`src/rtl/score_accumulator.sv`:
```
// Output-layer score builder: sums ACC_LEN signed partial products per class (10 classes) with
// saturation, and presents the packed frame of scores on Num under a valid/ready handshake.
module score_accumulator #(
   parameter int NUM_SIZE = 26,
   parameter int IN_SIZE  = 16,
   parameter int ACC_LEN  = 4
) (
   input  logic                       clk,
   input  logic                       GlobalReset,
   input  logic                       in_valid,
   output logic                       in_ready,
   input  logic signed [IN_SIZE-1:0]  in_data,
   input  logic                       in_last,
   output logic                       out_valid,
   input  logic                       out_ready,
   output logic [NUM_SIZE*10-1:0]     Num,
   output logic                       err_last
);

   localparam int BEAT_W = (ACC_LEN > 1) ? $clog2(ACC_LEN) : 1;
   localparam logic [BEAT_W-1:0] BEAT_MAX = BEAT_W'(ACC_LEN - 1);
   localparam logic [3:0] CLS_MAX = 4'd9;
   localparam logic signed [NUM_SIZE-1:0] SAT_MAX = {1'b0, {(NUM_SIZE-1){1'b1}}};
   localparam logic signed [NUM_SIZE-1:0] SAT_MIN = {1'b1, {(NUM_SIZE-1){1'b0}}};

   typedef enum logic [0:0] {
      ST_ACCUM = 1'b0,
      ST_HOLD  = 1'b1
   } state_t;

   // Overflow shows up as disagreement between the two top bits of the widened sum.
   function automatic logic signed [NUM_SIZE-1:0] sat(input logic signed [NUM_SIZE:0] v);
      if (v[NUM_SIZE] != v[NUM_SIZE-1]) begin
         sat = v[NUM_SIZE] ? SAT_MIN : SAT_MAX;
      end else begin
         sat = v[NUM_SIZE-1:0];
      end
   endfunction

   state_t                      r_state;
   state_t                      w_state_next;
   logic [BEAT_W-1:0]           r_beat;
   logic [3:0]                  r_cls;
   logic signed [NUM_SIZE-1:0]  r_acc;
   logic [NUM_SIZE-1:0]         r_slot [10];
   logic                        r_err_last;

   logic                        w_in_hs;
   logic                        w_last_beat;
   logic                        w_final;
   logic signed [NUM_SIZE:0]    w_x;
   logic signed [NUM_SIZE:0]    w_sum_wide;
   logic signed [NUM_SIZE-1:0]  w_acc_next;

   assign in_ready    = (r_state == ST_ACCUM);
   assign out_valid   = (r_state == ST_HOLD);
   assign err_last    = r_err_last;

   assign w_in_hs     = in_valid & in_ready;
   assign w_last_beat = (r_beat == BEAT_MAX);
   assign w_final     = w_last_beat & (r_cls == CLS_MAX);
   assign w_x         = {{(NUM_SIZE + 1 - IN_SIZE){in_data[IN_SIZE-1]}}, in_data};
   assign w_sum_wide  = {r_acc[NUM_SIZE-1], r_acc} + w_x;
   // First beat of a class loads; with ACC_LEN==1 every beat is a first beat.
   assign w_acc_next  = (r_beat == '0) ? w_x[NUM_SIZE-1:0] : sat(w_sum_wide);

   genvar k;
   generate
      for (k = 0; k < 10; k++) begin : g_pack
         assign Num[k*NUM_SIZE +: NUM_SIZE] = r_slot[k];
      end
   endgenerate

   // State register.
   always_ff @(posedge clk) begin
      if (GlobalReset) begin
         r_state <= ST_ACCUM;
      end else begin
         r_state <= w_state_next;
      end
   end

   // Next-state decode.
   always_comb begin
      w_state_next = r_state;
      case (r_state)
         ST_ACCUM: begin
            if (w_in_hs && w_final) begin
               w_state_next = ST_HOLD;
            end else begin
               w_state_next = ST_ACCUM;
            end
         end
         ST_HOLD: begin
            if (out_ready) begin
               w_state_next = ST_ACCUM;
            end else begin
               w_state_next = ST_HOLD;
            end
         end
         default: w_state_next = ST_ACCUM;
      endcase
   end

   // Beat/class counters, running accumulator, score slots and framing check.
   always_ff @(posedge clk) begin
      if (GlobalReset) begin
         r_beat     <= '0;
         r_cls      <= 4'd0;
         r_acc      <= '0;
         r_err_last <= 1'b0;
         for (int i = 0; i < 10; i++) begin
            r_slot[i] <= '0;
         end
      end else begin
         r_err_last <= w_in_hs & (in_last ^ w_final);
         if (w_in_hs) begin
            r_acc <= w_acc_next;
            if (w_last_beat) begin
               r_slot[r_cls] <= w_acc_next;
               r_beat        <= '0;
               r_cls         <= w_final ? 4'd0 : r_cls + 4'd1;
            end else begin
               r_beat <= r_beat + BEAT_W'(1);
            end
         end
      end
   end

endmodule
```
`config.mk`:
```
export PLATFORM = ihp-sg13g2
export DESIGN_NAME = score_accumulator
export DESIGN_NICKNAME = d
export VERILOG_FILES = /design/src/rtl/score_accumulator.sv
export SDC_FILE = /design/constraint.sdc
export NUM_CORES = 1
export LEC_CHECK = 0
export ABC_CLOCK_PERIOD_IN_PS = 4000
export BUFFER_PORTS_ARGS = -buffer_cell sg13g2_buf_1
export CORE_ASPECT_RATIO = 0.7
export CORE_MARGIN = 24
export CORE_UTILIZATION = 50
export CTS_BUF_LIST = sg13g2_buf_16
export CTS_CLUSTER_SIZE = 4
export DETAILED_ROUTE_END_ITERATION = 8
export HOLD_SLACK_MARGIN = 0.15
export PLACE_DENSITY = 0.73
export SETUP_SLACK_MARGIN = 0.1
export SYNTH_ARGS = -nofsm -noshare
export SYNTH_HDL_FRONTEND = slang
export SYNTH_SLANG_ARGS = --single-unit
```
`constraint.sdc`:
```
create_clock -name clk -period 4 [get_ports clk]
set_input_delay 0.6 -clock clk [delete_from_list [all_inputs] [get_ports clk]]
set_output_delay 0.6 -clock clk [all_outputs]
set_load 0.01 [all_outputs]
```
* Word-level counts from Yosys, hierarchy flattened
Memories as Yosys holds them, arrays and structs flattened. Index checks and enable logic that the tools add are counted.
Storage, ports and cells: input port bits 21, bits in writable memories 260, output and inout bits 263, register bits after elaboration 34, memories 1
Memories:
- r_slot | depth 10, bits a word 26, read ports 10, clocked after Yosys merged registers in 0, wr ports 10, line 45 | logic [NUM_SIZE-1:0] r_slot [10];
Cells by class: equal/unequal tests 3, $add $sub $neg 3, multiplexer cells 17, bitwise logic cells 5, reductions and logical operators 4
Operators by type and width (count):
- two-way mux 26 bit | 4
- adder 26 x 16 -> 27 bit | 1
- OR reduction 26 bit | 1
- two-way mux 1 bit | 9
- two-way mux 4 bit | 2
- adder 4 x 1 -> 4 bit (second input constant) | 1
- equality test 4 bit (second input constant) | 1
- AND 1 bit | 3
- adder 2 x 1 -> 2 bit (second input constant) | 1
- equality test 2 bit (second input constant) | 1
- zero test 2 bit | 1
- two-way mux 2 bit | 1
- one-hot mux 1 bit (2 select lines) | 1
- AND reduction 2 bit | 1
- logical AND 1 bit | 1
- != test 1 bit | 1
- NOT 1 bit | 1
- XOR 1 bit | 1

* Depth between registers and ports, before layout
Gate-level depths: netlist of run 1.
depth after elaboration 7, mapped depth 15, depth with buffers taken out 9

* Least setup slack after synthesis of run 1
Ideal clock, no wire load.
path type in2reg, start point input port in_data[0], end point register r_acc[11], required time 3872 ps, data arrival time 2094 ps, stages 14, slack 1777 ps, path through buf_8 a22oi_1 nor2_2 a221oi_1 buf_4 or4_1 buf_8 nand3_1 buf_8 nor2_2 o21ai_1 a221oi_1 buf_8 a21oi_1
Between the ends: longest elaborated chain between the ends 4, elaborated cells between the ends (all ways) 5, those cells by class add/sub (1); eq/ne (1); mux (3)
RTL lines:
- start, declared | line 12 | input logic signed [IN_SIZE-1:0] in_data,
- adder 26 x 16 -> 27 bit * | line 63 | assign w_sum_wide = {r_acc[NUM_SIZE-1], r_acc} + w_x;
- two-way mux 26 bit or != test 1 bit (tied branches) | line 34, 33
- two-way mux 26 bit * | line 33 | if (v[NUM_SIZE] != v[NUM_SIZE-1]) begin
- two-way mux 26 bit * | line 65 | assign w_acc_next = (r_beat == '0) ? w_x[NUM_SIZE-1:0] : sat(w_sum_wide);
- end signal, assigned | line 118 | r_acc <= w_acc_next;
- end, declared | line 44 | logic signed [NUM_SIZE-1:0] r_acc;
Every way passes the cells marked *; elsewhere a longest branch is shown, timed or not. A chain may end at the register's enable or synchronous reset.

==> metrics.md, run 1 <==
| Metric | Value |
|---|---|
| Tap cells | 0 |
| Crit Path Category | input port to flip-flop |
| R2R Setup Slk | 1300 ps |
| FILL cells | 2,444 |
| GR Util All Layers | 11.9% |
| First-pass GRT wire length | 106 mm |
| Tcrit/Tclk final | 72.2% |
| Area grow syn2layout | 30.7% |
| Largest net degree at the start of global routing | 17 |
| Total setup buffers inserted after CTS | 0 |
| CTS Buf Count | 91 |
| Deepest clock path buffer count | 3 |
| Initial antenna violation count | 0 |
| Drt via density | 6.13 |
| # hold bufs at CTS | 0 |
| CTS tree | done |
| Sequential element share of the synthesized area | 54.5% |
| Clk_skew | 12.1 ps |
| Clock-pin slew on the worst setup and hold paths | 20 ps |
| Primary FF master, synth | dfrbpq_1 |
| Setup crit end kind | flip-flop |
| Worst Path Required | 4170 ps |
| Rows | 50 |
| Max-fanout violation count | 1 |
| Startpoint Class | input port |
| Outcome | finished with violations |
| Pwr Density | 269 nW/um^2 |
| Unrepaired setup endpoints after global routing | false |
| Remaining global-route overflow | 0 |
| Net count, final | 2,260 |
| CTS sink cnt | 294 |
| Max Cap Viol | 0 |
| Reg2Reg Launch Point | r_acc[17] |
| Endpoints failing hold | 0 |
| HPWL Detailed | 55.7 mm |
| WHS Path Cells | 2 |
| Post_cts resized | 0 |
| Routed Antenna Nets | 0 |
| Count of cell types in the netlist | 38 |
| Vias | 13.7k |
| Share of cells above drive strength 1 | 5.88% |
| Worst Hold Class | flip-flop to flip-flop |
| Initial DRC Count | 1,201 |
| Overall power | 9320 uW |
| WL per Instance | 32.2 microns |
| Setup TNS | 0 ps |
| CP Max Fanout | 7 |
| Reg2reg end | r_slot[1][22] |
| Peak supply drop | 5.89 mV |
| Failing checks | max-fanout violations |
| Mean Syn Cell Area | 16.7 sq um |
| Final setup viols | 0 |
| IO Pins | 284 |
| Post-Route WL | 72.3 mm |
| Placer congestion estimate | 0.565 |
| DIE AREA | 77,600 sq um |
| Hold Path End | r_slot[9][25] |
| Fmax | 0.346 GHz |
| Finished Layout Cells | 2,244 |
| Util after Layout | 66.6% |
| Depth of the most critical reg-to-reg path | 10 |
| Port Buffer Count | 283 |
| Die Y-Extent | 240 microns |
| Die width | 323 microns |
| Pin slew with the least headroom to its limit | 722 ps |
| Flops & latches, synth | 294 |
| Fin. max-slew vios | 0 |
| Worst rel slew slack | 71.2% |
| Antenna cells | 0 |
| Yosys warning total | 1 |
| Pleak | 1.33 uW |
| Final period demand of the worst path | 2890 ps |
| Inst Count DP | 2,146 |
| Core area | 51,900 sq um |
| Post-Syn Area | 26,400 sq um |
| Remaining DRCs | 0 |
| Vias in the first global route | 13.6k |
| Latest clock arrival within the worst-skew pair | 310 ps |
| Hold Startpoint | r_slot[9][25] |
| First-pass DRT Iterations | 5 |
| Depth of the CTS H-tree | 4 |
| Synthesized instance count | 1,585 |
| Initial Util | 51.0% |
| Clk root buf | buf_16 |
| CP Data Arrival Time | 3060 ps |
[area by class of cell]
| cell class | instances | area, sq um | share of cell area, % |
|---|---|---|---|
| clock inverter | 1 | 7.26 | 0.0210 |
| sequential | 294 | 14400 | 41.7 |
| multi-input combinational | 1089 | 10300 | 29.7 |
| tie | 294 | 2130 | 6.17 |
| timing repair buffer | 443 | 3220 | 9.30 |
| clock buffer | 97 | 4400 | 12.7 |
| inverter | 26 | 145 | 0.420 |
[cell families after synthesis]
logic type	after synthesis	synth area share [%]
AO/OA/AOI/OAI	466	16.8
XOR/XNOR	23	1.26
buffers and inverters	201	6.68
flip-flops	294	54.5
multiplexers	19	1.30
other	1	0.0274
AND/OR/NAND/NOR	581	19.4
[Yosys cell counts (10+ instances only)]
cell type,number,area (sq um)
buf_1,119,864
nor2b_1,20,181
a221oi_1,15,218
a22oi_1,25,271
buf_4,15,218
nand3_1,154,1400
xnor2_1,16,232
or2_1,15,136
a21o_1,17,216
nand2_1,138,1000
inv_1,24,131
a21oi_1,106,962
nand4_1,18,196
o21ai_1,296,2690
nor3_1,51,463
and2_1,29,263
dfrbpq_1,294,14400
mux2_1,19,345
buf_2,31,281
nor2_1,86,624
nand2b_1,10,90.7
nand2_2,10,109
[registers in the layout (all words and copies together) (netlist names)]
| register | count |
|---|---|
| err_last | 1 |
| out_valid | 1 |
| r_acc | 26 |
| r_beat | 2 |
| r_cls | 4 |
| r_slot | 260 |
[cells in the final DEF (no fill, tap or decap), types with 9 or more instances in the layout]
cell type,count
a21o_1,17
a21oi_1,106
a221oi_1,15
a22oi_1,25
and2_1,29
and3_1,9
buf_1,442
buf_16,97
dfrbpq_1,294
inv_1,24
mux2_1,19
nand2_1,138
nand2_2,10
nand2b_1,10
nand3_1,154
nand4_1,18
nor2_1,86
nor2b_1,20
nor3_1,51
nor4_1,9
o21ai_1,296
or2_1,15
tiehi,294
xnor2_1,16
[how the worst max path moves through the flow]
stage,startpoint,end,depth (start not counted)
2_1_floorplan,in_data[0],r_acc[11],14
3_3_place_gp,in_data[0],r_slot[1][0],12
3_5_place_dp,in_data[6],r_slot[5][16],12
4_1_cts,in_data[6],r_slot[5][16],12
5_1_grt,in_data[6],r_slot[5][16],12
6_report,in_data[6],r_slot[5][16],12
[worst max-delay path: stages]
cell	delay, ps
buf_1	130
nand2_2	130
a221oi_1	350
nor2_2	170
or4_1	290
nand3_1	160
buf_1	200
mux2_1	230
xnor2_1	100
a21oi_1	250
buf_1	300
a21oi_1	130
[per-stage QoR]
stage	hold WS (ps)	setup slack [ps]	instance area (sq um)
floorplan	288	1780	28600
finish	279	1110	34600
CTS	283	1190	34600
global placement	271	985	30200
global route	301	971	34600
detailed placement	277	862	30200
[power by group]
group          internal (uW)  switching (uW)
clock                   3510            1250
combinational            129             368
sequential              4030            30.5
total                   7660            1650
[metal layers]
| layer | part of all wire (%) | wire length [microns] | vias up | global-route usage (%) |
|---|---|---|---|---|
| Metal5 | 0.27 | 198 | - | 0.00884 |
| Metal4 | 3.5 | 2500 | 25 | 0.0764 |
| Metal3 | 48 | 34900 | 482 | 20.9 |
| Metal2 | 48 | 34700 | 6458 | 27.3 |
| Metal1 | - | - | 6781 | - |
No activity file was read; power rests on OpenSTA's default activity.
==> run 2: changes to the inputs <==
- ABC_CLOCK_PERIOD_IN_PS: 4000 -> 2400
- PLACE_DENSITY: 0.73 -> 0.76
- clock period: 4 -> 2.4 ns (I/O delays scaled with it)
==> metrics.md, run 2 (synthesis results as in run 1) <==
| Metric | Value |
|---|---|
| Clock-pin slew on the worst setup and hold paths | 20 ps (about the same) |
| Remaining DRCs | 0 (unchanged) |
| Port Buffer Count | 283 (unchanged) |
| Peak supply drop | 5.95 mV (+1.0%) |
| Deepest clock path buffer count | 3 (unchanged) |
| Most common cell after layout, fill and taps aside | buf_1 |
| Largest Register | r_slot |
| Final period demand of the worst path | 2190 ps |
| First-pass DRT Iterations | 6 (+1) |
| Critical Path Max Stage Delay | 290 ps (-60 ps) |
| Clk root buf | buf_16 |
| Clock power frac | 50.7% (-0.4 points) |
| Inst Count DP | 2,218 (+3.4%) |
| Crit Path Category | flip-flop to flip-flop |
| Placer congestion estimate | 0.588 (+4.0%) |
| Worst Path Required | 2570 ps (-1600 ps) |
| Setup TNS | 0 ps (unchanged) |
| Flip-flop and latch area | 14,400 sq um (unchanged) |
| Initial DRC Count | 1,369 (+14%) |
| Initial antenna violation count | 0 (unchanged) |
| CTS tree | done |
| Pwr Density | 440 nW/um^2 (+63%) |
| Die Y-Extent | 240 microns (unchanged) |
| Routed length on Metal4 | 4.08 mm (+64%) |
| Outcome | finished with violations |
| Multi-input gate area | 10,300 sq um (+0.14%) |
| Rows | 50 (unchanged) |
| Reg2Reg Launch Point | r_acc[17] |
| Max Cap Viol | 0 (unchanged) |
| Number of flip-flops in the largest register | 260 (unchanged) |
| Internal Power | 12,900 uW (+68%) |
| Setup crit start | r_acc[17] |
| GR Util All Layers | 12.4% (+0.46 points) |
| Tap cells | 0 (unchanged) |
| Clk_skew | 8.38 ps (-3.69 ps) |
| Metal2 WL | 35.1 mm (+0.98%) |
| Final setup viols | 0 (unchanged) |
| Tcrit/Tclk final | 91.4% |
| CTS sink cnt | 294 (unchanged) |
| IO Pins | 284 (unchanged) |
| CP Data Arrival Time | 2360 ps (-700 ps) |
| Endpoints failing hold | 0 (unchanged) |
| DIE AREA | 77,600 sq um (unchanged) |
| Vias in the first global route | 14.1k (+3.9%) |
| Post-Route WL | 75.4 mm (+4.2%) |
| Largest net degree at the start of global routing | 17 (unchanged) |
| Drt via density | 6.19 (+0.97%) |
| Largest regs | r_slot: 260 flops, r_acc: 26 flops, r_cls: 4 flops |
| Area grow syn2layout | 34.4% |
| HPWL Detailed | 58.5 mm (+4.9%) |
| Setup crit end kind | flip-flop |
| First-pass GRT wire length | 110 mm (+3.6%) |
| Antenna cells | 0 (unchanged) |
| Vias | 14.4k (+4.7%) |
| Sequential Power Share | 43.3% (-0.3 points) |
| Unrepaired setup endpoints after global routing | false |
| Fmax | 0.456 GHz |
| Die width | 323 microns (unchanged) |
| Failing checks | max-fanout violations |
| Worst Hold Class | input port to flip-flop |
| Worst rel slew slack | 85.3% (+14 points) |
| Latest clock arrival within the worst-skew pair | 320 ps (about the same) |
| Crit-path cells | nand3_1 -> buf_2 -> mux2_1 -> or4_1 -> or3_1 -> a221oi_1 -> buf_1 -> or2_1 -> a22oi_1 -> buf_4 -> o21ai_1 |
| Routed Antenna Nets | 0 (unchanged) |
| Psw | 2770 uW (+68%) |
| Hold Startpoint | out_ready |
| Most frequent cells in the layout | buf_1, o21ai_1, dfrbpq_1, tiehi, nand3_1 |
| Max-fanout violation count | 1 (unchanged) |
| CP Max Fanout | 8 (+1) |
| Fin. max-slew vios | 0 (unchanged) |
| Pin slew with the least headroom to its limit | 368 ps (-354 ps) |
| Remaining global-route overflow | 0 (unchanged) |
| Depth of the CTS H-tree | 4 (unchanged) |
| Finished Layout Cells | 2,326 (+3.7%) |
| Initial Util | 51.0% (unchanged) |
| FILL cells | 2,376 (-2.8%) |
| WL Metal3 | 36.0 mm (+3.2%) |
| Net count, final | 2,342 (+3.6%) |
| WL per Instance | 32.4 microns (+0.53%) |
| CTS Buf Count | 91 (unchanged) |
| Critical path's slowest cell | dfrbpq_1 |
| Pleak | 1.29 uW (-3.1%) |
| Startpoint Class | flip-flop |
| Share of cells above drive strength 1 | 7.95% (+2.1 points) |
| Switching Share | 17.7% (about the same) |
| Combinational share of power | 6.0% (+0.7 points) |
| Core area | 51,900 sq um (unchanged) |
run 2: cell types whose count changed in the layout (fill, tap and decap cells not counted):
cell	before	now
buf_1	442	474
nor2_2	4	5
a21oi_2	7	9
a21oi_1	106	104
buf_4	0	11
buf_8	0	14
buf_2	1	26
nor2_1	86	85
run 2: final cells by class:
class | instances | share of cell area [%]
inverter | 26 | 0.408
sequential | 294 | 40.5
tie | 294 | 6.00
multi-input combinational | 1089 | 28.9
timing repair buffer | 525 | 11.7
clock buffer | 97 | 12.4
clock inverter | 1 | 0.0204
run 2: stage by stage:
stage          power [uW]  worst slack, ps  util (%)  area (sq um)  hold WS [ps]
2_1_floorplan        7390              417         -         28600           288
3_3_place_gp         7660             85.4      59.7         31000           269
3_5_place_dp         7680            -8.07      59.7         31000           281
4_1_cts             15600              199      68.2         35400           244
5_1_grt             15900             98.9      68.5         35500           268
6_report            15600              206      68.5         35500           263
run 2: path summary, 6_finish.rpt:
kind	endpoint	slack, ps	cells past startpoint
max reg2reg	r_slot[5][10]	210	11
max	r_slot[5][10]	210	11
min reg2reg	r_slot[9][25]	290	2
min	out_valid	260	4
run 2: critical path: cells and delay by family, from the launching register on:
kind	cells	cell delay (ps)
buffers and inverters	3	480
DFF	1	290
muxes	1	160
and+or+nand+nor	4	660
AOI/OAI and AO/OA	3	470
run 2: layer usage:
layer,part of all wire [%],global-route usage [%],vias up
Metal1,-,-,6959
Metal4,5.4,0.693,28
Metal5,0.25,0,-
Metal3,48,21.5,644
Metal2,47,28.0,6756
run 2: power by group through the flow:
stage / clock [uW] / combinational [uW] / sequential [uW]
finish: 7930 / 932 / 6760
global route: 8160 / 1010 / 6770
CTS: 7940 / 881 / 6760
detailed placement: 0 / 877 / 6800
global placement: 0 / 856 / 6800
floorplan: 0 / 623 / 6770
run 2: repair_timing:
item                                   in CTS  in global routing
endpoints found under the hold margin       0                  0
resized for setup                           0                  4
setup buffers                               0                 10
hold buffers                                0                  0
setup endpoints to repair                   0                 76
==> run 3: changes to the inputs <==
- ABC_CLOCK_PERIOD_IN_PS: 2400 -> 2200
- PLACE_DENSITY: 0.76 -> 0.73
- clock period: 2.4 -> 2.2 ns (I/O delays scaled with it)
==> metrics.md, run 3 (synthesis results as in run 1) <==
| Metric | Value |
|---|---|
| Outcome | finished with violations |
| Failing checks | max-fanout violations |
| Routed Antenna Nets | 0 (unchanged) |
| Most frequent cells in the layout | buf_1, o21ai_1, tiehi |
| Initial Util | 51.0% (unchanged) |
| Finished Layout Cells | 2,399 (+3.1%) |
| Initial DRC Count | 1,112 (-19%) |
| Deepest clock path buffer count | 3 (unchanged) |
| Net count, final | 2,415 (+3.1%) |
| Tap cells | 0 (unchanged) |
| Endpoints failing hold | 0 (unchanged) |
| CTS tree | done |
| Initial antenna violation count | 0 (unchanged) |
| Pleak | 1.25 uW (-2.6%) |
| Psw | 3050 uW (+10%) |
| Worst Hold Class | input port to flip-flop |
| IO Pins | 284 (unchanged) |
| Port Buffer Count | 283 (unchanged) |
| Vias | 14.4k (+0.31%) |
| Final setup viols | 0 (unchanged) |
| Rows | 50 (unchanged) |
| Max-fanout violation count | 1 (unchanged) |
| Combinational share of power | 6.5% (+0.5 points) |
| Clock power frac | 50.5% (-0.2 points) |
| Setup crit end kind | flip-flop |
| Die width | 323 microns (unchanged) |
| Max Cap Viol | 0 (unchanged) |
| Pwr Density | 473 nW/um^2 (+7.6%) |
| WL per Instance | 31.8 microns (-1.9%) |
| Fin. max-slew vios | 0 (unchanged) |
| Post-Route WL | 76.3 mm (+1.2%) |
| Unrepaired setup endpoints after global routing | true |
| CP Max Fanout | 7 (-1) |
| GR Util All Layers | 12.5% (+0.093 points) |
| Antenna cells | 0 (unchanged) |
| Peak supply drop | 9.04 mV (+52%) |
| Area grow syn2layout | 37.0% |
| Remaining DRCs | 0 (unchanged) |
| Util after Layout | 69.8% (+1.3 points) |
| Vias in the first global route | 14.2k (+0.31%) |
| Core area | 51,900 sq um (unchanged) |
| Most common cell after layout, fill and taps aside | buf_1 |
| Drt via density | 6.02 (-2.7%) |
| Internal Power | 14,100 uW (+9.6%) |
| Number of flip-flops in the largest register | 260 (unchanged) |
| Placed Area | 31,300 sq um (+0.88%) |
| R2R Setup Slk | 130 ps (-70 ps) |
| Depth of the CTS H-tree | 4 (unchanged) |
| Pin slew with the least headroom to its limit | 445 ps (+76.4 ps) |
| Die Y-Extent | 240 microns (unchanged) |
| Crit Path Category | flip-flop to flip-flop |
| Remaining global-route overflow | 0 (unchanged) |
| Inst Count DP | 2,253 (+1.6%) |
| Hold Startpoint | out_ready |
| First-pass GRT wire length | 110 mm (+0.41%) |
| Tcrit/Tclk final | 94.0% (+2.6 points) |
| # hold bufs at CTS | 0 (unchanged) |
| Worst rel slew slack | 82.3% (-3.0 points) |
| Largest regs | r_slot: 260 flops, r_acc: 26 flops, r_cls: 4 flops |
| CP Data Arrival Time | 2240 ps (-120 ps) |
| Overall power | 17,100 uW (+9.7%) |
| Worst Path Required | 2370 ps (-200 ps) |
| Hold Path End | out_valid |
| DIE AREA | 77,600 sq um (unchanged) |
| Fmax | 0.484 GHz (+6.1%) |
| Reg2Reg Launch Point | r_acc[17] |
| Clock-pin slew on the worst setup and hold paths | 20 ps (about the same) |
| Startpoint Class | flip-flop |
| First-pass DRT Iterations | 5 (-1) |
| Clk root buf | buf_16 |
| Reg2reg end | r_slot[1][20] |
| Share of cells above drive strength 1 | 9.88% (+1.9 points) |
| Largest Register | r_slot |
| CTS Buf Count | 91 (unchanged) |
| CTS sink cnt | 294 (unchanged) |
| Switching Share | 17.8% (+0.069 points) |
| Final period demand of the worst path | 2070 ps (-126 ps) |
| HPWL Detailed | 59.0 mm (+0.97%) |
| Depth of the most critical reg-to-reg path | 11 (unchanged) |
| Placer congestion estimate | 0.563 (-4.2%) |
| Latest clock arrival within the worst-skew pair | 320 ps (about the same) |
| Sequential Power Share | 43.1% (-0.2 points) |
| Design area | 36,200 sq um (+2.0%) |
| Largest net degree at the start of global routing | 17 (unchanged) |
| Clk_skew | 11.8 ps (+3.47 ps) |
| WHS Path Cells | 4 (unchanged) |
## run 3: changes by cell type in the layout (fill, tap and decap cells not counted), moves of 2 or more
cell	delta
mux2_1	-2
nor3_2	+2
mux2_2	+2
dfrbpq_1	-14
nand2_2	+2
buf_4	+8
nor3_1	-2
buf_1	+44
nand2_1	-2
buf_2	+20
dfrbpq_2	+14
## run 3: timing repair
action / 4_1_cts / 5_1_grt
pin swaps: 7 / 27
endpoints found under the setup margin: 68 / 270
gates resized for setup: 8 / 34
setup buffers: 7 / 42
## run 3: cell type report
type	instances	area (sq um)
multi-input combinational	1089	10300
tie	294	2130
clock inverter	1	7.26
sequential	294	14400
timing repair buffer	598	4810
clock buffer	97	4400
inverter	26	145
fill	2362	15700
## run 3: per-stage QoR
step | setup TNS (ps) | hold slack, ps | worst slack [ps]
6_report | 0 | 251 | 132
5_1_grt | 0 | 252 | 28.3
4_1_cts | 0 | 227 | 105
3_5_place_dp | -11550 | 276 | -155
3_3_place_gp | -3860 | 270 | -116
2_1_floorplan | 0 | 288 | 247
## run 3: metal layers
metal / up-vias / GRT usage, % / wire length (microns)
Metal5: - / 0.119 / 378
Metal4: 25 / 0.382 / 3650
Metal3: 598 / 21.3 / 35700
Metal2: 6714 / 28.8 / 36600
Metal1: 7095 / - / -
## run 3: worst max path at each step
stage / from / to / slack (ps)
after global routing: r_acc[2] / r_slot[8][21] / 30
after global placement: in_data[7] / r_slot[1][16] / -120
final: r_acc[17] / r_slot[1][20] / 130
after detailed placement: in_data[3] / r_slot[1][16] / -160
after floorplan: in_data[0] / r_acc[11] / 250
after CTS: r_acc[4] / r_slot[1][2] / 110
## run 3: power groups by stage
stage          Clock, uW  Combinational (uW)  Sequential, uW
3_5_place_dp           0                1000            7420
2_1_floorplan          0                 680            7390
4_1_cts             8650                1020            7370
5_1_grt             8900                1210            7380
3_3_place_gp           0                 990            7420
6_report            8650                1110            7380
## run 3: worst max-delay path, stage by stage, from the launching register on
cell	delay (ps)
dfrbpq_2	230
or2_1	170
mux2_2	170
or4_1	220
or3_1	200
a21oi_1	120
nand2b_1	170
buf_4	170
buf_1	180
mux2_1	150
nand2_1	80
o21ai_1	70
